The PDK used here is ASAP7 with modified .lib files: the timing, capacitance and power values were changed, while the .lef, .gds and wire RC files are unchanged. All results below are for the modified .lib, and differ from what the original PDK gives.

<file path="config.mk">
export PLATFORM = asap7
export DESIGN_NAME = ahb_req_master_flat
export DESIGN_NICKNAME = d
export VERILOG_FILES = /design/src/rtl/ahb_req_master_if.sv /design/src/rtl/ahb_req_master.sv /design/src/flat_wrapper.sv
export SDC_FILE = /design/constraint.sdc
export NUM_CORES = 1
export LEC_CHECK = 0
export BC_NLDM_LIB_FILES = /design/modified/asap7sc7p5t_AO_RVT_FF_nldm_211120.lib /design/modified/asap7sc7p5t_INVBUF_RVT_FF_nldm_220122.lib /design/modified/asap7sc7p5t_OA_RVT_FF_nldm_211120.lib /design/modified/asap7sc7p5t_SIMPLE_RVT_FF_nldm_211120.lib /design/modified/asap7sc7p5t_SEQ_RVT_FF_nldm_220123.lib
export BUFFER_PORTS_ARGS = -buffer_cell BUFx2_ASAP7_75t_R
export CAP_MARGIN = 20
export CELL_PAD_IN_SITES_DETAIL_PLACEMENT = 1
export CELL_PAD_IN_SITES_GLOBAL_PLACEMENT = 2
export CORE_MARGIN = 1.5
export CORE_UTILIZATION = 39
export CORNER = BC
export CTS_BUF_LIST = BUFx8_ASAP7_75t_R BUFx16f_ASAP7_75t_R
export DETAILED_ROUTE_END_ITERATION = 6
export GPL_TIMING_DRIVEN = 0
export PLACE_DENSITY_LB_ADDON = 0.1
export SLEW_MARGIN = 5
export SYNTH_ARGS = -nofsm -noshare
export SYNTH_HDL_FRONTEND = slang
export SYNTH_SLANG_ARGS = --single-unit
</file>
<file path="constraint.sdc">
# times in ps, capacitances in fF
create_clock -name s_clk_i -period 760 [get_ports s_clk_i]
set_clock_uncertainty 20 [all_clocks]
set_input_delay 38 -clock s_clk_i [delete_from_list [all_inputs] [get_ports s_clk_i]]
set_output_delay 38 -clock s_clk_i [all_outputs]
set_load 1 [all_outputs]
</file>
<file path="src/rtl/ahb_req_master_if.sv">
// Signal bundle for ahb_req_master: the req/gnt load-store side plus the AHB3-Lite master side.
// The master modport is the bridge's own view; the slave modport is the environment around it.
interface ahb_req_master_if;
    // load-store request side
    logic        req_i;
    logic [31:0] req_addr_i;
    logic        req_we_i;
    logic [1:0]  req_size_i;
    logic [31:0] req_wdata_i;
    logic        gnt_o;
    logic        rsp_valid_o;
    logic [31:0] rsp_rdata_o;
    logic        rsp_err_o;

    // AHB3-Lite master side
    logic [31:0] m_haddr_o;
    logic        m_hwrite_o;
    logic [2:0]  m_hsize_o;
    logic [1:0]  m_htrans_o;
    logic [2:0]  m_hburst_o;
    logic        m_hmastlock_o;
    logic [3:0]  m_hprot_o;
    logic [31:0] m_hwdata_o;
    logic [5:0]  m_hparity_o;
    logic [6:0]  m_hwchecksum_o;
    logic [31:0] m_hrdata_i;
    logic [6:0]  m_hrchecksum_i;
    logic        m_hready_i;
    logic        m_hresp_i;

    modport master (
        input  req_i, req_addr_i, req_we_i, req_size_i, req_wdata_i,
        output gnt_o, rsp_valid_o, rsp_rdata_o, rsp_err_o,
        output m_haddr_o, m_hwrite_o, m_hsize_o, m_htrans_o, m_hburst_o,
        output m_hmastlock_o, m_hprot_o, m_hwdata_o, m_hparity_o, m_hwchecksum_o,
        input  m_hrdata_i, m_hrchecksum_i, m_hready_i, m_hresp_i
    );

    modport slave (
        output req_i, req_addr_i, req_we_i, req_size_i, req_wdata_i,
        input  gnt_o, rsp_valid_o, rsp_rdata_o, rsp_err_o,
        input  m_haddr_o, m_hwrite_o, m_hsize_o, m_htrans_o, m_hburst_o,
        input  m_hmastlock_o, m_hprot_o, m_hwdata_o, m_hparity_o, m_hwchecksum_o,
        output m_hrdata_i, m_hrchecksum_i, m_hready_i, m_hresp_i
    );
endinterface

</file>
<file path="src/rtl/ahb_req_master.sv">
// req/gnt to AHB3-Lite single-transfer master with two-slot pipeline and ERROR retry.
// Optional `AHB_PROTECTION_EN adds address/control parity, write checksum and read-checksum checking.
module ahb_req_master #(
    parameter int         MAX_RETRY = 2,
    parameter logic [3:0] HPROT     = 4'b0011
) (
    input  logic                  s_clk_i,
    input  logic                  s_resetn_i,
    ahb_req_master_if.master      bus
);

    localparam logic [1:0] HTRANS_IDLE   = 2'b00;
    localparam logic [1:0] HTRANS_NONSEQ = 2'b10;
    localparam logic [2:0] LP_MAX_RETRY  = 3'(MAX_RETRY);

    typedef enum logic [1:0] {
        ST_RUN   = 2'd0,
        ST_ERR   = 2'd1,
        ST_RETRY = 2'd2
    } state_t;

    typedef struct packed {
        logic        v;
        logic [31:0] addr;
        logic        we;
        logic [1:0]  size;
        logic [31:0] wdata;
    } xfer_t;

    state_t      r_state;
    xfer_t       r_ap;
    xfer_t       r_dp;
    logic [2:0]  r_retry_cnt;
    logic        r_rsp_valid;
    logic        r_rsp_err;
    logic [31:0] r_rsp_rdata;

    logic        w_run;
    logic        w_retry;
    logic        w_cks_err;
    logic        w_bus_err;
    logic        w_adv;
    logic        w_gnt;
    logic        w_err_final;
    xfer_t       w_aphase;
    logic [31:0] w_haddr;
    logic        w_hwrite;
    logic [2:0]  w_hsize;
    logic [1:0]  w_htrans;
    logic [5:0]  w_parity;
    logic [6:0]  w_wchecksum;

`ifdef AHB_PROTECTION_EN
    // Bit i<6 covers data bits j whose (j+1) has bit i set; bit 6 is plain parity.
    function automatic logic [6:0] f_checksum(input logic [31:0] d);
        logic [6:0] c;
        logic [5:0] idx;
        c = '0;
        for (int j = 0; j < 32; j++) begin
            idx = 6'(j + 1);
            for (int i = 0; i < 6; i++) begin
                if (idx[i]) c[i] = c[i] ^ d[j];
            end
        end
        c[6] = ^d;
        return c;
    endfunction

    // A bad word-read checksum only counts once the slave signals the data is valid.
    assign w_cks_err = w_run && r_dp.v && !r_dp.we && (r_dp.size == 2'd2) &&
                       bus.m_hready_i && !bus.m_hresp_i &&
                       (f_checksum(bus.m_hrdata_i) != bus.m_hrchecksum_i);
`else
    logic w_unused_hrchecksum;
    assign w_unused_hrchecksum = ^bus.m_hrchecksum_i;
    assign w_cks_err           = 1'b0;
`endif

    assign w_run     = (r_state == ST_RUN);
    assign w_retry   = (r_state == ST_RETRY);
    assign w_bus_err = bus.m_hresp_i | w_cks_err;
    assign w_adv     = w_run & bus.m_hready_i & ~w_bus_err;

    // Grants are held off for the whole error episode and while reset is asserted.
    assign w_gnt = s_resetn_i & bus.req_i & w_run & ~w_bus_err & (~r_ap.v | bus.m_hready_i);

    // Second ERROR cycle, or a checksum failure on the completing data phase.
    assign w_err_final = ((r_state == ST_ERR) & bus.m_hready_i) | w_cks_err;

    // During RETRY the failed data-phase transfer is driven back onto the address bus.
    assign w_aphase = w_retry ? r_dp : r_ap;
    assign w_haddr  = w_aphase.addr;
    assign w_hwrite = w_aphase.we;
    assign w_hsize  = {1'b0, w_aphase.size};
    assign w_htrans = ((w_run & r_ap.v & ~w_bus_err) | w_retry) ? HTRANS_NONSEQ : HTRANS_IDLE;

`ifdef AHB_PROTECTION_EN
    assign w_parity[0] = ^w_haddr[7:0];
    assign w_parity[1] = ^w_haddr[15:8];
    assign w_parity[2] = ^w_haddr[23:16];
    assign w_parity[3] = ^w_haddr[31:24];
    assign w_parity[4] = ^{w_hsize, 3'b000, HPROT, w_hwrite, 1'b0};
    assign w_parity[5] = ^w_htrans;
    assign w_wchecksum = f_checksum(r_dp.wdata);
`else
    assign w_parity    = '0;
    assign w_wchecksum = '0;
`endif

    // NOTE: sequential state uses non-blocking assignments so every flop samples pre-edge values.
    always_ff @(posedge s_clk_i or negedge s_resetn_i) begin
        if (!s_resetn_i) begin
            r_state     <= ST_RUN;
            r_ap        <= '0;
            r_dp        <= '0;
            r_retry_cnt <= '0;
            r_rsp_valid <= 1'b0;
            r_rsp_err   <= 1'b0;
            r_rsp_rdata <= '0;
        end else begin
            r_rsp_valid <= 1'b0;
            r_rsp_err   <= 1'b0;
            r_rsp_rdata <= '0;

            if (w_err_final) begin
                if (r_retry_cnt < LP_MAX_RETRY) begin
                    r_state     <= ST_RETRY;
                    r_retry_cnt <= r_retry_cnt + 3'd1;
                end else begin
                    r_state     <= ST_RUN;
                    r_rsp_valid <= 1'b1;
                    r_rsp_err   <= 1'b1;
                    r_dp.v      <= 1'b0;
                    r_retry_cnt <= '0;
                end
            end else begin
                unique case (r_state)
                    ST_RUN: begin
                        if (w_adv) begin
                            if (r_dp.v) begin
                                r_rsp_valid <= 1'b1;
                                r_rsp_rdata <= r_dp.we ? 32'h0 : bus.m_hrdata_i;
                                r_retry_cnt <= '0;
                            end
                            r_dp <= r_ap;
                        end else if (bus.m_hresp_i && !bus.m_hready_i && r_dp.v) begin
                            r_state <= ST_ERR;
                        end
                    end
                    ST_ERR:   r_state <= ST_ERR;
                    ST_RETRY: if (bus.m_hready_i) r_state <= ST_RUN;
                    default:  r_state <= ST_RUN;
                endcase
            end

            if (w_gnt) begin
                r_ap <= '{v: 1'b1, addr: bus.req_addr_i, we: bus.req_we_i,
                          size: bus.req_size_i, wdata: bus.req_wdata_i};
            end else if (w_adv) begin
                r_ap.v <= 1'b0;
            end
        end
    end

    assign bus.gnt_o          = w_gnt;
    assign bus.rsp_valid_o    = r_rsp_valid;
    assign bus.rsp_rdata_o    = r_rsp_rdata;
    assign bus.rsp_err_o      = r_rsp_err;
    assign bus.m_haddr_o      = w_haddr;
    assign bus.m_hwrite_o     = w_hwrite;
    assign bus.m_hsize_o      = w_hsize;
    assign bus.m_htrans_o     = w_htrans;
    assign bus.m_hburst_o     = 3'b000;
    assign bus.m_hmastlock_o  = 1'b0;
    assign bus.m_hprot_o      = HPROT;
    assign bus.m_hwdata_o     = r_dp.wdata;
    assign bus.m_hparity_o    = w_parity;
    assign bus.m_hwchecksum_o = w_wchecksum;

endmodule

</file>
<file path="src/flat_wrapper.sv">
// flat-port wrapper written by rule: the top's interface ports become plain ports
module ahb_req_master_flat 
#(
    parameter int         MAX_RETRY = 2,
    parameter logic [3:0] HPROT     = 4'b0011
)
  (s_clk_i, s_resetn_i, bus_req_i, bus_req_addr_i, bus_req_we_i, bus_req_size_i, bus_req_wdata_i, bus_gnt_o, bus_rsp_valid_o, bus_rsp_rdata_o, bus_rsp_err_o, bus_m_haddr_o, bus_m_hwrite_o, bus_m_hsize_o, bus_m_htrans_o, bus_m_hburst_o, bus_m_hmastlock_o, bus_m_hprot_o, bus_m_hwdata_o, bus_m_hparity_o, bus_m_hwchecksum_o, bus_m_hrdata_i, bus_m_hrchecksum_i, bus_m_hready_i, bus_m_hresp_i);
  ahb_req_master_if bus_i ();
  input  logic s_clk_i;
  input  logic s_resetn_i;
  input wire logic [$bits(bus_i.req_i)-1:0] bus_req_i;
  input wire logic [$bits(bus_i.req_addr_i)-1:0] bus_req_addr_i;
  input wire logic [$bits(bus_i.req_we_i)-1:0] bus_req_we_i;
  input wire logic [$bits(bus_i.req_size_i)-1:0] bus_req_size_i;
  input wire logic [$bits(bus_i.req_wdata_i)-1:0] bus_req_wdata_i;
  output wire logic [$bits(bus_i.gnt_o)-1:0] bus_gnt_o;
  output wire logic [$bits(bus_i.rsp_valid_o)-1:0] bus_rsp_valid_o;
  output wire logic [$bits(bus_i.rsp_rdata_o)-1:0] bus_rsp_rdata_o;
  output wire logic [$bits(bus_i.rsp_err_o)-1:0] bus_rsp_err_o;
  output wire logic [$bits(bus_i.m_haddr_o)-1:0] bus_m_haddr_o;
  output wire logic [$bits(bus_i.m_hwrite_o)-1:0] bus_m_hwrite_o;
  output wire logic [$bits(bus_i.m_hsize_o)-1:0] bus_m_hsize_o;
  output wire logic [$bits(bus_i.m_htrans_o)-1:0] bus_m_htrans_o;
  output wire logic [$bits(bus_i.m_hburst_o)-1:0] bus_m_hburst_o;
  output wire logic [$bits(bus_i.m_hmastlock_o)-1:0] bus_m_hmastlock_o;
  output wire logic [$bits(bus_i.m_hprot_o)-1:0] bus_m_hprot_o;
  output wire logic [$bits(bus_i.m_hwdata_o)-1:0] bus_m_hwdata_o;
  output wire logic [$bits(bus_i.m_hparity_o)-1:0] bus_m_hparity_o;
  output wire logic [$bits(bus_i.m_hwchecksum_o)-1:0] bus_m_hwchecksum_o;
  input wire logic [$bits(bus_i.m_hrdata_i)-1:0] bus_m_hrdata_i;
  input wire logic [$bits(bus_i.m_hrchecksum_i)-1:0] bus_m_hrchecksum_i;
  input wire logic [$bits(bus_i.m_hready_i)-1:0] bus_m_hready_i;
  input wire logic [$bits(bus_i.m_hresp_i)-1:0] bus_m_hresp_i;
  assign bus_i.req_i = bus_req_i;
  assign bus_i.req_addr_i = bus_req_addr_i;
  assign bus_i.req_we_i = bus_req_we_i;
  assign bus_i.req_size_i = bus_req_size_i;
  assign bus_i.req_wdata_i = bus_req_wdata_i;
  assign bus_gnt_o = bus_i.gnt_o;
  assign bus_rsp_valid_o = bus_i.rsp_valid_o;
  assign bus_rsp_rdata_o = bus_i.rsp_rdata_o;
  assign bus_rsp_err_o = bus_i.rsp_err_o;
  assign bus_m_haddr_o = bus_i.m_haddr_o;
  assign bus_m_hwrite_o = bus_i.m_hwrite_o;
  assign bus_m_hsize_o = bus_i.m_hsize_o;
  assign bus_m_htrans_o = bus_i.m_htrans_o;
  assign bus_m_hburst_o = bus_i.m_hburst_o;
  assign bus_m_hmastlock_o = bus_i.m_hmastlock_o;
  assign bus_m_hprot_o = bus_i.m_hprot_o;
  assign bus_m_hwdata_o = bus_i.m_hwdata_o;
  assign bus_m_hparity_o = bus_i.m_hparity_o;
  assign bus_m_hwchecksum_o = bus_i.m_hwchecksum_o;
  assign bus_i.m_hrdata_i = bus_m_hrdata_i;
  assign bus_i.m_hrchecksum_i = bus_m_hrchecksum_i;
  assign bus_i.m_hready_i = bus_m_hready_i;
  assign bus_i.m_hresp_i = bus_m_hresp_i;
  ahb_req_master #(.MAX_RETRY(MAX_RETRY), .HPROT(HPROT)) u_core (.s_clk_i(s_clk_i), .s_resetn_i(s_resetn_i), .bus(bus_i));
endmodule
</file>
<file path="asap7_excerpts/config.mk">
# Excerpt of asap7/config.mk
# A value set with ?= is a default, which the design's own settings replace.
export DONT_USE_CELLS          = *x1p*_ASAP7* *xp*_ASAP7*
export DONT_USE_CELLS          += SDF* ICG*
export MIN_ROUTING_LAYER       ?= M2
export MIN_CLK_ROUTING_LAYER   ?= M4
export MAX_ROUTING_LAYER       ?= M7
</file>
<file path="asap7_excerpts/tech.lef">
# Excerpt of asap7/lef/asap7_tech_1x_201209.lef
LAYER M2
  TYPE ROUTING ;
  DIRECTION HORIZONTAL ;
  WIDTH 0.018 ;
  PITCH 0.045 0.036 ;
END M2
LAYER M3
  TYPE ROUTING ;
  DIRECTION VERTICAL ;
  PITCH 0.036 ;
  WIDTH 0.018 ;
END M3
LAYER M4
  TYPE ROUTING ;
  DIRECTION HORIZONTAL ;
  PITCH 0.048 ;
  WIDTH 0.024 ;
END M4
LAYER M5
  TYPE ROUTING ;
  DIRECTION VERTICAL ;
  PITCH 0.048 ;
  WIDTH 0.024 ;
END M5
LAYER M6
  TYPE ROUTING ;
  DIRECTION HORIZONTAL ;
  PITCH 0.064 ;
  WIDTH 0.032 ;
END M6
LAYER M7
  TYPE ROUTING ;
  DIRECTION VERTICAL ;
  PITCH 0.064 ;
  WIDTH 0.032 ;
  TYPE ROUTING ;
  DIRECTION VERTICAL ;
END M7
# Excerpt of asap7/lef/asap7sc7p5t_28_R_1x_220121a.lef
SITE asap7sc7p5t
  CLASS CORE ;
  SIZE 0.054 BY 0.270 ;
END asap7sc7p5t
</file>
<file path="asap7_excerpts/setRC.tcl">
# Excerpt of asap7/setRC.tcl
# kohm/um and fF/um, for estimates until the routed wires are extracted.
set_layer_rc -layer M2 -resistance 4.62311E-02 -capacitance 1.84542E-01
set_layer_rc -layer M3 -resistance 3.63251E-02 -capacitance 1.53955E-01
set_layer_rc -layer M4 -resistance 2.03083E-02 -capacitance 1.89434E-01
set_layer_rc -layer M5 -resistance 1.93005E-02 -capacitance 1.71593E-01
set_layer_rc -layer M6 -resistance 1.18619E-02 -capacitance 1.76146E-01
set_layer_rc -layer M7 -resistance 1.25311E-02 -capacitance 1.47030E-01
set_wire_rc -signal -resistance 3.23151E-02 -capacitance 1.73323E-01
set_wire_rc -clock -resistance 5.13971E-02 -capacitance 1.44549E-01
</file>
<file path="asap7_excerpts/modified/cells.lib">
/* modified .lib: these are not the original PDK's values */
/* An excerpt, not the whole library; the values are the modified ones that the flow read. It holds,
   for a selection of cell families, the type with the most instances after synthesis of the first
   run. It also covers part of the worst setup path after layout of the first run. Delay tables are
   given for some arcs of that path, cut to the rows and columns near its slews and loads. Further
   tables are examples, with their first few index points only. Units and nominal conditions, the
   same in each file, are given once. Other cells, attributes and tables are omitted. */
/* /design/modified/asap7sc7p5t_AO_RVT_FF_nldm_211120.lib (modified) */
library (asap7sc7p5t_AO_RVT_FF_nldm_211120) {
  delay_model : table_lookup;
  capacitive_load_unit (1,ff);
  leakage_power_unit : "1pW";
  time_unit : "1ps";
  voltage_unit : "1V";
  nom_voltage : 0.77;
  lu_table_template (delay_template_7x7_x1) {
    variable_1 : input_net_transition;
    variable_2 : total_output_net_capacitance;
  }
  power_lut_template (power_template_7x7_x1) {
    variable_1 : input_transition_time;
    variable_2 : total_output_net_capacitance;
  }
  cell (AOI21x1_ASAP7_75t_R) {
    area : 0.11664;
    leakage_power () {
      value : 188.247;
    }
    pin (Y) {
      direction : output;
      function : "(!A1 * !B) + (!A2 * !B)";
      timing () {
        related_pin : "A2";
        timing_sense : negative_unate;
        timing_type : combinational;
        cell_fall (delay_template_7x7_x1) {
          index_1 ("40, 80, 160");
          index_2 ("1.44, 2.88, 5.76");
          values ( \
            "15.3515, 20.091, 28.5279", \
            "18.8573, 24.9302, 35.0108", \
            "22.9224, 30.8256, 43.8299" \
          );
        }
      }
      internal_power () {
        related_pin : "B";
        when : "(!A1 * !A2)";
        rise_power (power_template_7x7_x1) {
          index_1 ("5, 10");
          index_2 ("0.36, 0.72, 1.44");
          values ( \
            "0.318304, 0.32299, 0.327861", \
            "0.312947, 0.315547, 0.320134" \
          );
        }
      }
    }
    pin (A1) {
      direction : input;
      capacitance : 0.818261;
      rise_capacitance : 0.807365;
      fall_capacitance : 0.818261;
    }
    pin (A2) {
      direction : input;
      capacitance : 0.719248;
      rise_capacitance : 0.718634;
      fall_capacitance : 0.719248;
    }
    pin (B) {
      direction : input;
      capacitance : 0.819469;
      rise_capacitance : 0.819469;
      fall_capacitance : 0.817826;
    }
  }
}
/* /design/modified/asap7sc7p5t_INVBUF_RVT_FF_nldm_220122.lib (modified) */
library (asap7sc7p5t_INVBUF_RVT_FF_nldm_211120) {
  lu_table_template (delay_template_7x7_x1) {
    variable_1 : input_net_transition;
    variable_2 : total_output_net_capacitance;
  }
  power_lut_template (power_template_7x7_x1) {
    variable_1 : input_transition_time;
    variable_2 : total_output_net_capacitance;
  }
  cell (BUFx2_ASAP7_75t_R) {
    area : 0.0729;
    leakage_power () {
      value : 223.535;
    }
    pin (Y) {
      direction : output;
      function : "A";
      timing () {
        related_pin : "A";
        timing_sense : positive_unate;
        timing_type : combinational;
        cell_fall (delay_template_7x7_x1) {
          index_1 ("10, 20, 40");
          index_2 ("1.44, 2.88, 5.76, 11.52, 23.04");
          values ( \
            "23.3011, 26.7299, 32.5985, 43.3554, 64.2394", \
            "28.1458, 31.5881, 37.4609, 48.1523, 69.0249", \
            "35.5153, 39.1581, 45.2312, 56.063, 76.9623" \
          );
        }
      }
      internal_power () {
        related_pin : "A";
        rise_power (power_template_7x7_x1) {
          index_1 ("5, 10, 20");
          index_2 ("1.44, 2.88");
          values ( \
            "0.234319, 0.245013", \
            "0.227306, 0.236617", \
            "0.22135, 0.227856" \
          );
        }
      }
    }
    pin (A) {
      direction : input;
      capacitance : 0.54819;
      rise_capacitance : 0.54819;
      fall_capacitance : 0.547871;
    }
  }
  cell (BUFx3_ASAP7_75t_R) {
    area : 0.08748;
    pin (Y) {
      direction : output;
      function : "A";
      timing () {
        related_pin : "A";
        timing_sense : positive_unate;
        timing_type : combinational;
        cell_rise (delay_template_7x7_x1) {
          index_1 ("80, 160");
          index_2 ("5.76, 11.52, 23.04");
          values ( \
            "44.7468, 53.0808, 69.051", \
            "54.3374, 62.6521, 78.5143" \
          );
        }
      }
    }
    pin (A) {
      direction : input;
      capacitance : 0.658837;
      rise_capacitance : 0.658698;
      fall_capacitance : 0.658837;
    }
  }
  cell (BUFx4f_ASAP7_75t_R) {
    area : 0.11664;
    pin (Y) {
      direction : output;
      function : "A";
      timing () {
        related_pin : "A";
        timing_sense : positive_unate;
        timing_type : combinational;
        cell_rise (delay_template_7x7_x1) {
          index_1 ("10, 20, 40");
          index_2 ("5.76, 11.52, 23.04");
          values ( \
            "25.065, 31.4425, 43.5569", \
            "29.1633, 35.5127, 47.5841", \
            "34.7431, 41.2334, 53.3484" \
          );
        }
      }
    }
    pin (A) {
      direction : input;
      capacitance : 1.03545;
      rise_capacitance : 1.03545;
      fall_capacitance : 1.03492;
    }
  }
  cell (INVx1_ASAP7_75t_R) {
    area : 0.04374;
    leakage_power () {
      value : 65.8847;
    }
    pin (Y) {
      direction : output;
      function : "!A";
      timing () {
        related_pin : "A";
        timing_sense : negative_unate;
        timing_type : combinational;
        cell_fall (delay_template_7x7_x1) {
          index_1 ("20, 40, 80");
          index_2 ("0.72, 1.44");
          values ( \
            "11.3109, 15.4435", \
            "14.2136, 19.7854", \
            "17.6413, 25.118" \
          );
        }
      }
    }
    pin (A) {
      direction : input;
      capacitance : 0.478601;
      rise_capacitance : 0.478575;
      fall_capacitance : 0.478601;
    }
  }
}
/* /design/modified/asap7sc7p5t_OA_RVT_FF_nldm_211120.lib (modified) */
library (asap7sc7p5t_OA_RVT_FF_nldm_211120) {
  lu_table_template (delay_template_7x7_x1) {
    variable_1 : input_net_transition;
    variable_2 : total_output_net_capacitance;
  }
  cell (OAI22x1_ASAP7_75t_R) {
    area : 0.1458;
    leakage_power () {
      value : 250.963;
    }
    pin (Y) {
      direction : output;
      function : "(!A1 * !A2) + (!B1 * !B2)";
      timing () {
        related_pin : "A1";
        timing_sense : negative_unate;
        timing_type : combinational;
        cell_rise (delay_template_7x7_x1) {
          index_1 ("5, 10");
          index_2 ("0.72, 1.44");
          values ( \
            "15.126, 19.1677", \
            "17.3597, 21.3896" \
          );
        }
      }
    }
    pin (A1) {
      direction : input;
      capacitance : 0.862301;
      rise_capacitance : 0.850529;
      fall_capacitance : 0.862301;
    }
    pin (A2) {
      direction : input;
      capacitance : 0.961337;
      rise_capacitance : 0.961337;
      fall_capacitance : 0.960646;
    }
    pin (B1) {
      direction : input;
      capacitance : 0.795161;
      rise_capacitance : 0.794167;
      fall_capacitance : 0.795161;
    }
    pin (B2) {
      direction : input;
      capacitance : 0.899467;
      rise_capacitance : 0.899467;
      fall_capacitance : 0.887623;
    }
  }
}
/* /design/modified/asap7sc7p5t_SIMPLE_RVT_FF_nldm_211120.lib (modified) */
library (asap7sc7p5t_SIMPLE_RVT_FF_nldm_250407) {
  lu_table_template (delay_template_7x7) {
    variable_1 : input_net_transition;
    variable_2 : total_output_net_capacitance;
  }
  cell (AND4x1_ASAP7_75t_R) {
    area : 0.10206;
    cell_leakage_power : 110.745;
    leakage_power () {
      value : 110.745;
    }
    pin (Y) {
      direction : output;
      function : "(A * B * C * D)";
      timing () {
        related_pin : "A";
        timing_sense : positive_unate;
        timing_type : combinational;
        cell_rise (delay_template_7x7) {
          index_1 ("5, 10, 20");
          index_2 ("0.72, 1.44");
          values ( \
            "37.6879, 43.4008", \
            "39.98, 45.6903", \
            "45.1105, 50.7949" \
          );
        }
      }
    }
    pin (A) {
      direction : input;
      capacitance : 0.466889;
      rise_capacitance : 0.466035;
      fall_capacitance : 0.466889;
    }
    pin (B) {
      direction : input;
      capacitance : 0.43584;
      rise_capacitance : 0.43584;
      fall_capacitance : 0.428354;
    }
    pin (C) {
      direction : input;
      capacitance : 0.434599;
      rise_capacitance : 0.434599;
      fall_capacitance : 0.426449;
    }
    pin (D) {
      direction : input;
      capacitance : 0.44734;
      rise_capacitance : 0.44734;
      fall_capacitance : 0.438672;
    }
  }
  cell (NAND2x1_ASAP7_75t_R) {
    area : 0.08748;
    cell_leakage_power : 159.19;
    leakage_power () {
      value : 159.19;
    }
    pin (Y) {
      direction : output;
      function : "(!A) + (!B)";
      timing () {
        related_pin : "A";
        timing_sense : negative_unate;
        timing_type : combinational;
        cell_rise (delay_template_7x7) {
          index_1 ("10, 20, 40");
          index_2 ("5.76, 11.52");
          values ( \
            "43.4715, 72.2078", \
            "49.9941, 78.8087", \
            "63.2961, 92.111" \
          );
        }
      }
    }
    pin (A) {
      direction : input;
      capacitance : 1.10056;
      rise_capacitance : 1.10056;
      fall_capacitance : 1.06622;
    }
    pin (B) {
      direction : input;
      capacitance : 1.10216;
      rise_capacitance : 1.10052;
      fall_capacitance : 1.10216;
    }
  }
  cell (NOR2x1_ASAP7_75t_R) {
    area : 0.08748;
    cell_leakage_power : 85.3236;
    leakage_power () {
      value : 85.3236;
    }
    pin (Y) {
      direction : output;
      function : "(!A * !B)";
      timing () {
        related_pin : "A";
        timing_sense : negative_unate;
        timing_type : combinational;
        cell_rise (delay_template_7x7) {
          index_1 ("5, 10");
          index_2 ("0.72, 1.44");
          values ( \
            "13.8661, 17.7267", \
            "16.3568, 20.3406" \
          );
        }
      }
    }
    pin (A) {
      direction : input;
      capacitance : 0.784397;
      rise_capacitance : 0.75798;
      fall_capacitance : 0.784397;
    }
    pin (B) {
      direction : input;
      capacitance : 0.795017;
      rise_capacitance : 0.795017;
      fall_capacitance : 0.793606;
    }
  }
  cell (OR3x1_ASAP7_75t_R) {
    area : 0.08748;
    cell_leakage_power : 102.657;
    leakage_power () {
      value : 102.657;
    }
    pin (Y) {
      direction : output;
      function : "(A) + (B) + (C)";
      timing () {
        related_pin : "A";
        timing_sense : positive_unate;
        timing_type : combinational;
        cell_rise (delay_template_7x7) {
          index_1 ("5, 10, 20");
          index_2 ("0.72, 1.44");
          values ( \
            "17.0753, 20.633", \
            "19.4807, 23.0429", \
            "22.7663, 26.3798" \
          );
        }
      }
    }
    pin (A) {
      direction : input;
      capacitance : 0.542567;
      rise_capacitance : 0.542567;
      fall_capacitance : 0.541548;
    }
    pin (B) {
      direction : input;
      capacitance : 0.508945;
      rise_capacitance : 0.499212;
      fall_capacitance : 0.508945;
    }
    pin (C) {
      direction : input;
      capacitance : 0.536402;
      rise_capacitance : 0.525525;
      fall_capacitance : 0.536402;
    }
  }
  cell (TIEHIx1_ASAP7_75t_R) {
    area : 0.04374;
    cell_leakage_power : 2.20536;
    leakage_power () {
      value : 2.20536;
    }
    pin (H) {
      direction : output;
      function : "1";
    }
  }
}
/* /design/modified/asap7sc7p5t_SEQ_RVT_FF_nldm_220123.lib (modified) */
library (asap7sc7p5t_SEQ_RVT_FF_nldm_220123) {
  lu_table_template (delay_template_7x7) {
    variable_1 : input_net_transition;
    variable_2 : total_output_net_capacitance;
  }
  power_lut_template (passive_power_template_7x1) {
    variable_1 : input_transition_time;
  }
  cell (DFFASRHQNx1_ASAP7_75t_R) {
    area : 0.37908;
    leakage_power () {
      value : 253.592;
    }
    pin (QN) {
      direction : output;
      function : "IQN";
      timing () {
        related_pin : "CLK";
        timing_sense : non_unate;
        timing_type : rising_edge;
        cell_rise (delay_template_7x7) {
          index_1 ("10, 20");
          index_2 ("0.72, 1.44");
          values ( \
            "76.1488, 83.162", \
            "81.5103, 88.5242" \
          );
        }
      }
    }
    pin (CLK) {
      direction : input;
      capacitance : 0.452837;
      rise_capacitance : 0.452837;
      fall_capacitance : 0.452662;
      internal_power () {
        when : "(!D * !RESETN * !SETN * !QN)";
        rise_power (passive_power_template_7x1) {
          index_1 ("5, 10, 20");
          values ( \
            "0.304395, 0.299991, 0.295725" \
          );
        }
      }
    }
    pin (D) {
      direction : input;
      capacitance : 0.561086;
      rise_capacitance : 0.561086;
      fall_capacitance : 0.55846;
    }
    pin (RESETN) {
      direction : input;
      capacitance : 0.722618;
      rise_capacitance : 0.722618;
      fall_capacitance : 0.720273;
    }
    pin (SETN) {
      direction : input;
      capacitance : 1.04801;
      rise_capacitance : 1.0459;
      fall_capacitance : 1.04801;
    }
    ff (IQN,IQNN) {
      clear : "!SETN";
      clocked_on : "CLK";
      next_state : "!D";
      preset : "!RESETN";
    }
  }
}
</file>
The following results are with the modified .lib, not the original.
=== After elaboration in Yosys (flattened, before gate mapping) ===
Index checks and enable logic that the tools add are counted.

* Register bits: 175
* Latch bits: 0
* Memory bits (writable): 0
* ROM bits: 0
* Logic and storage cells: 79
* Memories: 0

* Add/sub/neg operators: 1
* $mul: 0
* Divide/modulo/power cells: 0
* $lt $le $gt $ge: 1
* Equality and inequality tests: 6
* Shift operators: 0
* Mux-type cells: 30
* Bitwise logic cells: 14
* Reductions and logical operators: 12

{| class="wikitable"
|+ Operators with widths
! kind !! number
|-
| 32-bit two-way mux || 5
|-
| 68-bit two-way mux || 2
|-
| 67-bit two-way mux || 1
|-
| 3-bit two-way mux || 5
|-
| 2-bit two-way mux || 6
|-
| 3-bit AND reduction || 4
|-
| 1-bit two-way mux || 10
|-
| 1-bit AND || 9
|-
| 3-bit inequality test (second input constant) || 3
|-
| 2-bit nonzero test || 4
|-
| 2-bit case mux with 3 select lines || 1
|-
| 3-bit by 1-bit adder with 3-bit output (second input constant) || 1
|-
| 3-bit by 2-bit < comparator with 1-bit output (second input constant) || 1
|-
| 1-bit inverter || 3
|-
| 2-bit by 1-bit == test with 1-bit output (second input constant) || 1
|-
| 2-bit == test (second input constant) || 1
|-
| 1-bit logical AND || 2
|-
| 2-bit logical NOT || 1
|-
| 2-bit inequality test (second input constant) || 1
|-
| 1-bit bitwise OR || 2
|-
| 1-bit logical NOT || 1
|}

=== Logic depth before layout (Yosys ltp) ===
Gate-level depths: netlist of the first run.

* Depth after elaboration: 7
* Depth in mapped cells: 7
* Depth with buffers taken out: 4

=== Least setup slack after synthesis of the first run ===
OpenSTA, ideal clock, no wires.

* Path kind: reg-to-reg
* From: register u_core.r_ap[67] in the netlist's numbering
* To: register u_core.r_ap[10] in the netlist's numbering
* Setup time: 29.2 ps
* Data arrival time: 295.4 ps
* Required time: 710.8 ps
* Path slack: 415.5 ps
* Stages on the path, launching flop included: 7
* Clock period less this slack: 344.5 ps
* Cell sequence: DFFASRHQNx1 -> OA211x2 -> BUFx6f -> BUFx6f -> AND5x1 -> AO21x1 -> BUFx3

* Longest elaborated chain between the ends: 3

{| class="wikitable"
|+ RTL lines
! item !! line !! source
|-
| start: declaration || ahb_req_master.sv:31 || <nowiki>xfer_t r_ap;</nowiki>
|-
| start signal: assignment || ahb_req_master.sv:157 || <nowiki>r_ap <= '{v: 1'b1, addr: bus.req_addr_i, we: bus.req_we_i,</nowiki>
|-
| 1-bit inverter || ahb_req_master.sv:85 || <nowiki>assign w_gnt = s_resetn_i & bus.req_i & w_run & ~w_bus_err & (~r_ap.v | bus.m_hready_i);</nowiki>
|-
| 1-bit bitwise OR || ahb_req_master.sv:85 ||
|-
| 1-bit AND || ahb_req_master.sv:85 ||
|}

No other way between the ends.
A chain may end at the register's enable or synchronous reset.

=== Worst setup path in the final report of the first run ===
* From: register u_core.r_state[1]
* To: output bus_m_hwrite_o

* Longest elaborated chain between the ends: 2

{| class="wikitable"
|+ RTL lines
! item !! line !! source
|-
| start: declaration || ahb_req_master.sv:30 || <nowiki>state_t r_state;</nowiki>
|-
| start signal: assignment || ahb_req_master.sv:113 || <nowiki>r_state <= ST_RUN;</nowiki>
|-
| start signal: assignment || ahb_req_master.sv:127 || <nowiki>r_state <= ST_RETRY;</nowiki>
|-
| start signal: assignment || ahb_req_master.sv:130 || <nowiki>r_state <= ST_RUN;</nowiki>
|-
| 2-bit == test || ahb_req_master.sv:80 || <nowiki>assign w_retry = (r_state == ST_RETRY);</nowiki>
|-
| 67-bit two-way mux || ahb_req_master.sv:91 || <nowiki>assign w_aphase = w_retry ? r_dp : r_ap;</nowiki>
|-
| end: declaration || flat_wrapper.sv:21 || <nowiki>output wire logic [$bits(bus_i.m_hwrite_o)-1:0] bus_m_hwrite_o;</nowiki>
|}

No other way between the ends.

=== Cells and area after synthesis of the first run, for the excerpt's cell types ===
{| class="wikitable"
|+ Instances and area
! library cell !! number !! total area (µm²)
|-
| DFFASRHQNx1 || 174 || 65.960
|-
| BUFx2 || 159 || 11.591
|-
| INVx1 || 142 || 6.211
|-
| AOI21x1 || 102 || 11.897
|-
| AND4x1 || 69 || 7.042
|-
| BUFx3 || 39 || 3.412
|-
| NAND2x1 || 4 || 0.350
|-
| OR3x1 || 3 || 0.262
|-
| OAI22x1 || 2 || 0.292
|-
| BUFx4f || 2 || 0.233
|-
| NOR2x1 || 1 || 0.087
|-
| TIEHIx1 || 1 || 0.044
|-
| types not in the excerpt (14) || 220 || 23.649
|-
| total || 918 || 131.030
|}

=== Slew, load and delay along the final worst setup path of the first run ===
Extracted parasitics: loads include the wires, and delays are computed at the effective capacitance, not at the whole load.

* Path kind: reg-to-output
* Clock arrival at the launching flip-flop: 93.6 ps

{| class="wikitable"
|+ Arc by arc
! library cell !! arc !! edges !! input wire delay (ps) !! input slew (ps) !! fanout !! load capacitance (fF) !! arc delay (ps) !! arrival at the output (ps)
|-
| DFFASRHQNx1 || CLK -> QN || rise -> rise || 0.0 || 16.4 || 1 || 1.07 || 83.0 || 176.6
|-
| BUFx4f || A -> Y || rise -> rise || 0.1 || 30.9 || 8 || 7.15 || 33.4 || 210.0
|-
| INVx1 || A -> Y || rise -> fall || 1.2 || 23.2 || 2 || 1.36 || 15.6 || 226.9
|-
| BUFx2 || A -> Y || fall -> fall || 0.1 || 18.9 || 10 || 6.95 || 38.9 || 265.8
|-
| NAND2x1 || A -> Y || fall -> rise || 0.7 || 32.7 || 10 || 10.91 || 83.4 || 350.0
|-
| BUFx3 || A -> Y || rise -> rise || 0.9 || 140.3 || 10 || 10.48 || 58.3 || 409.2
|-
| AOI21x1 || A2 -> Y || rise -> fall || 1.0 || 41.9 || 1 || 1.74 || 16.4 || 426.7
|-
| BUFx2 || A -> Y || fall -> fall || 0.4 || 25.8 || 1 || 1.19 || 29.6 || 456.7
|}

* Data arrival time: 456.8 ps
* Required time: 702.0 ps
* Path slack: 245.2 ps

The following results are with the modified .lib, not the original.
==> impl_metrics.tcl, run 1 <==
set metrics [dict create \
    grt_max_degree 69 \
    cts_tree "done" \
    critPathMostFrequentCell "BUFx2" \
    r2r_start "u_core.r_state[1]" \
    layout_setup_ws_ps 245 \
    rrSetupSlack_ps 362 \
    rsz0062_at_grt "false" \
    overflow 0 \
    setup_viol 0 \
    drt_iter0_drc 157 \
    syn_avg_cell_area_um2 0.143 \
    status "finished clean" \
    fp.dieArea_um2 455 \
    layout-drive-gt1-share_pct 45.5 \
    hold_ws_ps 3.02 \
    dp_cells 1455 \
    r2r_end "u_core.bus.rsp_rdata_o[3]" \
    timing.fmax_mhz 1940 \
    worst-setup-path-type "reg -> out" \
    dp_hpwl_mm 2.52 \
    holdCritPathClass "in -> reg" \
    die_x_um 21.3 \
    vias_per_cell 6.27 \
    hp-start "bus_req_wdata_i[1]" \
    clk_pin_slew_ps 17 \
    yosys-top-cells-area "DFFASRHQNx1 (50%), AOI21x1 (9.1%), BUFx2 (8.8%), AND5x1 (6.0%), AND4x1 (5.4%)" \
    p_total_mw 1.56 \
    p_comb_share_pct 39.4 \
    final_common_cell "BUFx2" \
    fin_cells 1737 \
    start_kind "flop" \
    period_minus_slack_ps 515 \
    placed_cell_area_um2 159 \
    num_antenna_cells 0 \
    power.switching_mw 0.487 \
    layout_common_cells "BUFx2 (613), TIEHIx1 (176), DFFASRHQNx1 (174)" \
    clkLatencyLatePin_ps 96 \
    htree_levels 4 \
    worstPathRequired_ps 702 \
    io_pins 237 \
    reg2reg_depth 6 \
    start_util_pct 39.6 \
    postLayoutCellArea_um2 185 \
    worstMarginPinSlew_ps 143 \
    firstDrtPassIters 4 \
    ys_ff_latch 174 \
    cts_root_buffer "BUFx8" \
    synth_warnings 1 \
    p_seq_share_pct 35.9 \
    cap_violations 0 \
    drcViolationCount 0 \
    maxSlewHeadroom_pct 55.2 \
    cpMaxStageDelayCell "NAND2x1" \
    vias 10900 \
    synth_area_um2 131 \
    yosysTopAreaCellShare_pct 50.3 \
    period_share_pct 67.7 \
    swShare_pct 31.2 \
    drv_slew 0 \
    coreArea_um2 331 \
    port_buffers 206 \
    cts_sinks 174 \
    cpPeakStageDelay_ps 83 \
    holdPathEnd "u_core.r_ap[1]" \
    routedWlPerCell_um 2.15 \
    post-place-ws_ps 349 \
    rows 67 \
    clockPowerShare_pct 24.7 \
    power_density_nw_per_um2 8420 \
    yosys.area.top_type "DFFASRHQNx1" \
    syn-instance-count 918 \
    cts_max_path_buffers 2 \
    dominantRegCellSynth "DFFASRHQNx1" \
    ys_seq_area_share_pct 50.3 \
    grt_pass1_vias 10700 \
    syn2layout_area_growth_pct 41.2 \
    hold_viol 0 \
    cp.arrival_ps 457 \
    end_kind "output pin" \
    cp_cell_sequence "BUFx4f -> INVx1 -> BUFx2 -> NAND2x1 -> BUFx3 -> AOI21x1 -> BUFx2" \
    post-cts-setup-buffer-count 0 \
    antenna_left 0 \
    async_reset_ff_share_pct 100 \
    wirelength_mm 3.74 \
    p_int_mw 1.07 \
    hold_depth 5 \
    irDropWorstVdd_mv 3.09 \
    nNetsFinal 1701 \
    grt_pass1_wl_mm 5.74 \
    numCtsBuffers 17 \
    synth_cell_types 26 \
    die_h_um 21.3 \
    gp_congestion 0.534 \
    path_max_fanout 10 \
    leakage_nw 193 \
    grtUsageTotal_pct 9.96 \
]
logic make-up after synthesis:
kind of cell / count (synthesis) / share of synthesized area, %
AND/OR/NAND/NOR: 216 / 18.2
flip-flops: 174 / 50.3
AO/OA/AOI/OAI: 179 / 14.5
other: 2 / 0.0668
buffers and inverters: 347 / 16.9
power by group through the flow:
stage	Combinational (mW)	Sequential, mW	Clock, mW
2_1_floorplan	0.420	0.552	0
3_3_place_gp	0.582	0.570	0
3_5_place_dp	0.589	0.568	0
4_1_cts	0.619	0.560	0.391
5_1_grt	0.654	0.569	0.402
6_report	0.613	0.559	0.385
cell type report:
type	instances	area, µm²
well taps	134	3.91
inverters	143	6.27
plain buffers	204	15.8
flip-flops and latches	174	66.0
fillers	2547	146
clock inverters	12	1.66
tie cells	197	8.62
clock buffers	20	5.83
multi-input cells	395	42.9
repair buffers	458	34.1
metrics by stage:
step	util [%]	setup TNS [ps]
4_1_cts	55.8	0
3_3_place_gp	47.9	-6557
6_report	55.9	0
5_1_grt	55.9	0
2_1_floorplan	-	0
3_5_place_dp	48.1	0
cell usage after synthesis, types with 2 or more instances:
| master | number |
|---|---|
| BUFx3 | 39 |
| AOI21x1 | 102 |
| BUFx6f | 4 |
| BUFx2 | 159 |
| AND5x1 | 67 |
| AO21x1 | 71 |
| BUFx4f | 2 |
| INVx1 | 142 |
| OAI21x1 | 2 |
| OR3x1 | 3 |
| AND2x4 | 31 |
| NAND2x1 | 4 |
| DFFASRHQNx1 | 174 |
| AND2x2 | 2 |
| AND3x1 | 36 |
| OAI22x1 | 2 |
| AND4x1 | 69 |
layer usage:
metal  vias up  routed length (µm)  GRT usage [%]
M1        4132                   -              -
M4         163                 254           2.82
M3         571                1930           21.5
M6           0                   0              0
M7           -                   0              0
M5           0                 167           3.05
M2        6022                1390           21.1
state kept, by name, indices dropped and copies added, names as in the netlist:
name,cells
u_core.bus.rsp_rdata_o,32
u_core.bus.rsp_valid_o,1
u_core.r_retry_cnt,2
u_core.bus.m_hwdata_o,32
u_core.bus.rsp_err_o,1
u_core.r_state,2
u_core.r_dp,36
u_core.r_ap,68
critical path: cells and delay by family, from the launching register on:
kind,cells,cell delay [ps]
compound gates,1,16
flops,1,83
simple gates,1,83
buf+inv,5,176
timing repair:
action,4_1_cts,5_1_grt
setup endpoints to repair,0,0
hold buffers,245,5
endpoints found under the hold margin,279,5
how the worst max path moves through the flow:
stage | slack, ps | cells after the start | to | startpoint
5_1_grt | 227 | 7 | bus_m_hwrite_o | u_core.r_state[1]
3_3_place_gp | -108 | 7 | u_core.r_ap[29] | s_resetn_i
4_1_cts | 242 | 7 | bus_m_hwrite_o | u_core.r_state[1]
3_5_place_dp | 349 | 7 | bus_m_hwrite_o | u_core.r_state[1]
2_1_floorplan | 415 | 6 | u_core.r_ap[10] | u_core.r_ap[67]
6_report | 245 | 7 | bus_m_hwrite_o | u_core.r_state[1]
Power figures use the tool's default switching activity.
==> inputs of run 2 (changes only) <==
--- a/config.mk
+++ b/config.mk
@@ -11,7 +11,7 @@
 export CELL_PAD_IN_SITES_DETAIL_PLACEMENT = 1
 export CELL_PAD_IN_SITES_GLOBAL_PLACEMENT = 2
 export CORE_MARGIN = 1.5
-export CORE_UTILIZATION = 39
+export CORE_UTILIZATION = 36
 export CORNER = BC
 export CTS_BUF_LIST = BUFx8_ASAP7_75t_R BUFx16f_ASAP7_75t_R
 export DETAILED_ROUTE_END_ITERATION = 6
==> constraint.sdc (replaced) <==
# times in ps, capacitances in fF
create_clock -name s_clk_i -period 540 [get_ports s_clk_i]
set_clock_uncertainty 20 [all_clocks]
set_input_delay 27 -clock s_clk_i [delete_from_list [all_inputs] [get_ports s_clk_i]]
set_output_delay 27 -clock s_clk_i [all_outputs]
set_load 1 [all_outputs]
The following results are with the modified .lib, not the original.
==> run 2 against run 1 <==
Net effect:
- sequential share of layout area down 0.22 points
- total power up 40%
- sequential power up 41%
- worst hold slack better by 2.6 ps
- clock power up 36%
- routed wire length up 3.3%
- combinational power up 42%
- largest power group unchanged
==> impl_metrics.tcl, run 2 (synthesized netlist as in run 1, its figures left out) <==
set metrics [dict create \
    start_kind "flop" \
    grt_pass1_vias 10800 \
    worst-setup-path-type "reg -> out" \
    start_util_pct 36.4 \
    io_pins 237 \
    p_total_mw 2.18 \
    overflow 0 \
    grtUsageTotal_pct 9.65 \
    cts_max_path_buffers 2 \
    gp_congestion 0.562 \
    status "finished clean" \
    vias 10900 \
    cpLargestDelayFamily "buffers and inverters" \
    coreArea_um2 360 \
    wirelength_mm 3.87 \
    cap_violations 0 \
    rsz0062_at_grt "false" \
    cp.arrival_ps 462 \
    critPathMostFrequentCell "BUFx2" \
    hp-start "bus_req_addr_i[9]" \
    hold_depth 6 \
    antenna_left 0 \
    layout_common_cells "BUFx2 (640), TIEHIx1 (176), DFFASRHQNx1 (174)" \
    grt_max_degree 74 \
    path_depth 7 \
    dp_cells 1461 \
    grt_pass1_wl_mm 5.88 \
    tns_ps 0 \
    wl_m2_mm 1.46 \
    postLayoutCellArea_um2 186 \
    numCtsBuffers 17 \
    hold_viol 0 \
    post-cts-setup-buffer-count 0 \
    irDropWorstVdd_mv 4.40 \
    drv_slew 0 \
    nNetsFinal 1727 \
    cts_root_buffer "BUFx8" \
    cts_sinks 174 \
    vias_per_cell 6.17 \
    period_minus_slack_ps 509 \
    r2r_start "u_core.r_state[0]" \
    top_regs "u_core.r_ap x68, u_core.r_dp x36" \
    startpoint "u_core.r_state[1]" \
    placed_cell_area_um2 159 \
    num_antenna_cells 0 \
    worstPathRequired_ps 493 \
    timing.fmax_mhz 1970 \
    fill_cells 2689 \
    drt_iter0_drc 207 \
    final_common_cell "BUFx2" \
    rrSetupSlack_ps 139 \
    maxSlewHeadroom_pct 53.0 \
    rows 70 \
    period_share_pct 94.2 \
    cts_resized 0 \
    drcViolationCount 0 \
    port_buffers 206 \
    cpMaxStageDelayCell "NAND2x1" \
    layout-drive-gt1-share_pct 46.3 \
    leakage_nw 195 \
    critPathBufInv 5 \
    wl_m3_mm 1.99 \
    r2r_end "u_core.r_ap[20]" \
    die_x_um 22.1 \
    holdCritPathClass "in -> reg" \
    worstMarginPinSlew_ps 150 \
    largest_register_ffs 68 \
    m4WireLength_um 267 \
    die_h_um 22.1 \
    syn2layout_area_growth_pct 42.1 \
    reg2reg_depth 6 \
    clkLatencyLatePin_ps 95 \
    crit_end "bus_m_hwrite_o" \
    cpPeakStageDelay_ps 87 \
    fp.dieArea_um2 487 \
    clk_pin_slew_ps 19 \
    end_kind "output pin" \
    holdBufCountCts 276 \
    fin_cells 1767 \
    cp_cell_sequence "BUFx4f -> INVx1 -> BUFx2 -> NAND2x1 -> BUFx3 -> AOI21x1 -> BUFx2" \
    regMostFlops "u_core.r_ap" \
    cts_tree "done" \
    power_density_nw_per_um2 11700 \
    htree_levels 4 \
    dp_hpwl_mm 2.61 \
    path_max_fanout 10 \
    setup_viol 0 \
    firstDrtPassIters 4 \
    routedWlPerCell_um 2.19 \
]
run 2: area by class of cell:
cell class	instances	area (µm²)	share of cell area, %
Multi-Input combinational cell	395	42.9	23.0
Tap cell	140	4.08	2.19
Timing Repair Buffer	484	35.9	19.3
Clock inverter	11	0.991	0.533
Buffer	204	15.8	8.50
Clock buffer	19	5.66	3.04
Tie cell	197	8.62	4.63
Inverter	143	6.27	3.37
Sequential cell	174	66.0	35.4
run 2: worst min-delay path, delay by kind of cell:
family                 cells  cell delay (ps)
AOI/OAI and AO/OA          1               16
buffers and inverters      4               74
and+or+nand+nor            1               31
run 2: metal layers:
| layer | vias up | share of wire [%] | GRT usage (%) |
|---|---|---|---|
| M4 | 164 | 6.9 | 2.87 |
| M6 | 0 | 0 | 0 |
| M7 | - | 0 | 0 |
| M1 | 4182 | - | - |
| M2 | 6050 | 38 | 20.5 |
| M5 | 0 | 3.8 | 2.40 |
| M3 | 502 | 52 | 21.1 |
run 2: worst min-delay path by stage:
stage,end,slack (ps)
finish,u_core.r_ap[44],6
global route,u_core.r_ap[47],5
CTS,u_core.r_ap[46],2
global placement,u_core.r_state[1],30
floorplan,u_core.bus.m_hwdata_o[0],-26
detailed placement,u_core.r_ap[54],-2
run 2: where the power goes:
part	total, mW	switching [mW]	internal [mW]	leakage (nW)
registers	0.786	0.120	0.666	26.3
clock network	0.524	0.197	0.327	16.1
logic	0.871	0.364	0.507	153
run 2: stage by stage:
step	setup slack [ps]	hold slack [ps]	utilization, %
finish	31.3	5.61	51.7
global route	13.2	4.93	51.7
CTS	26.4	1.68	51.7
detailed placement	123	-1.79	44.2
global placement	-327	29.9	44.0
floorplan	195	-26.5	-
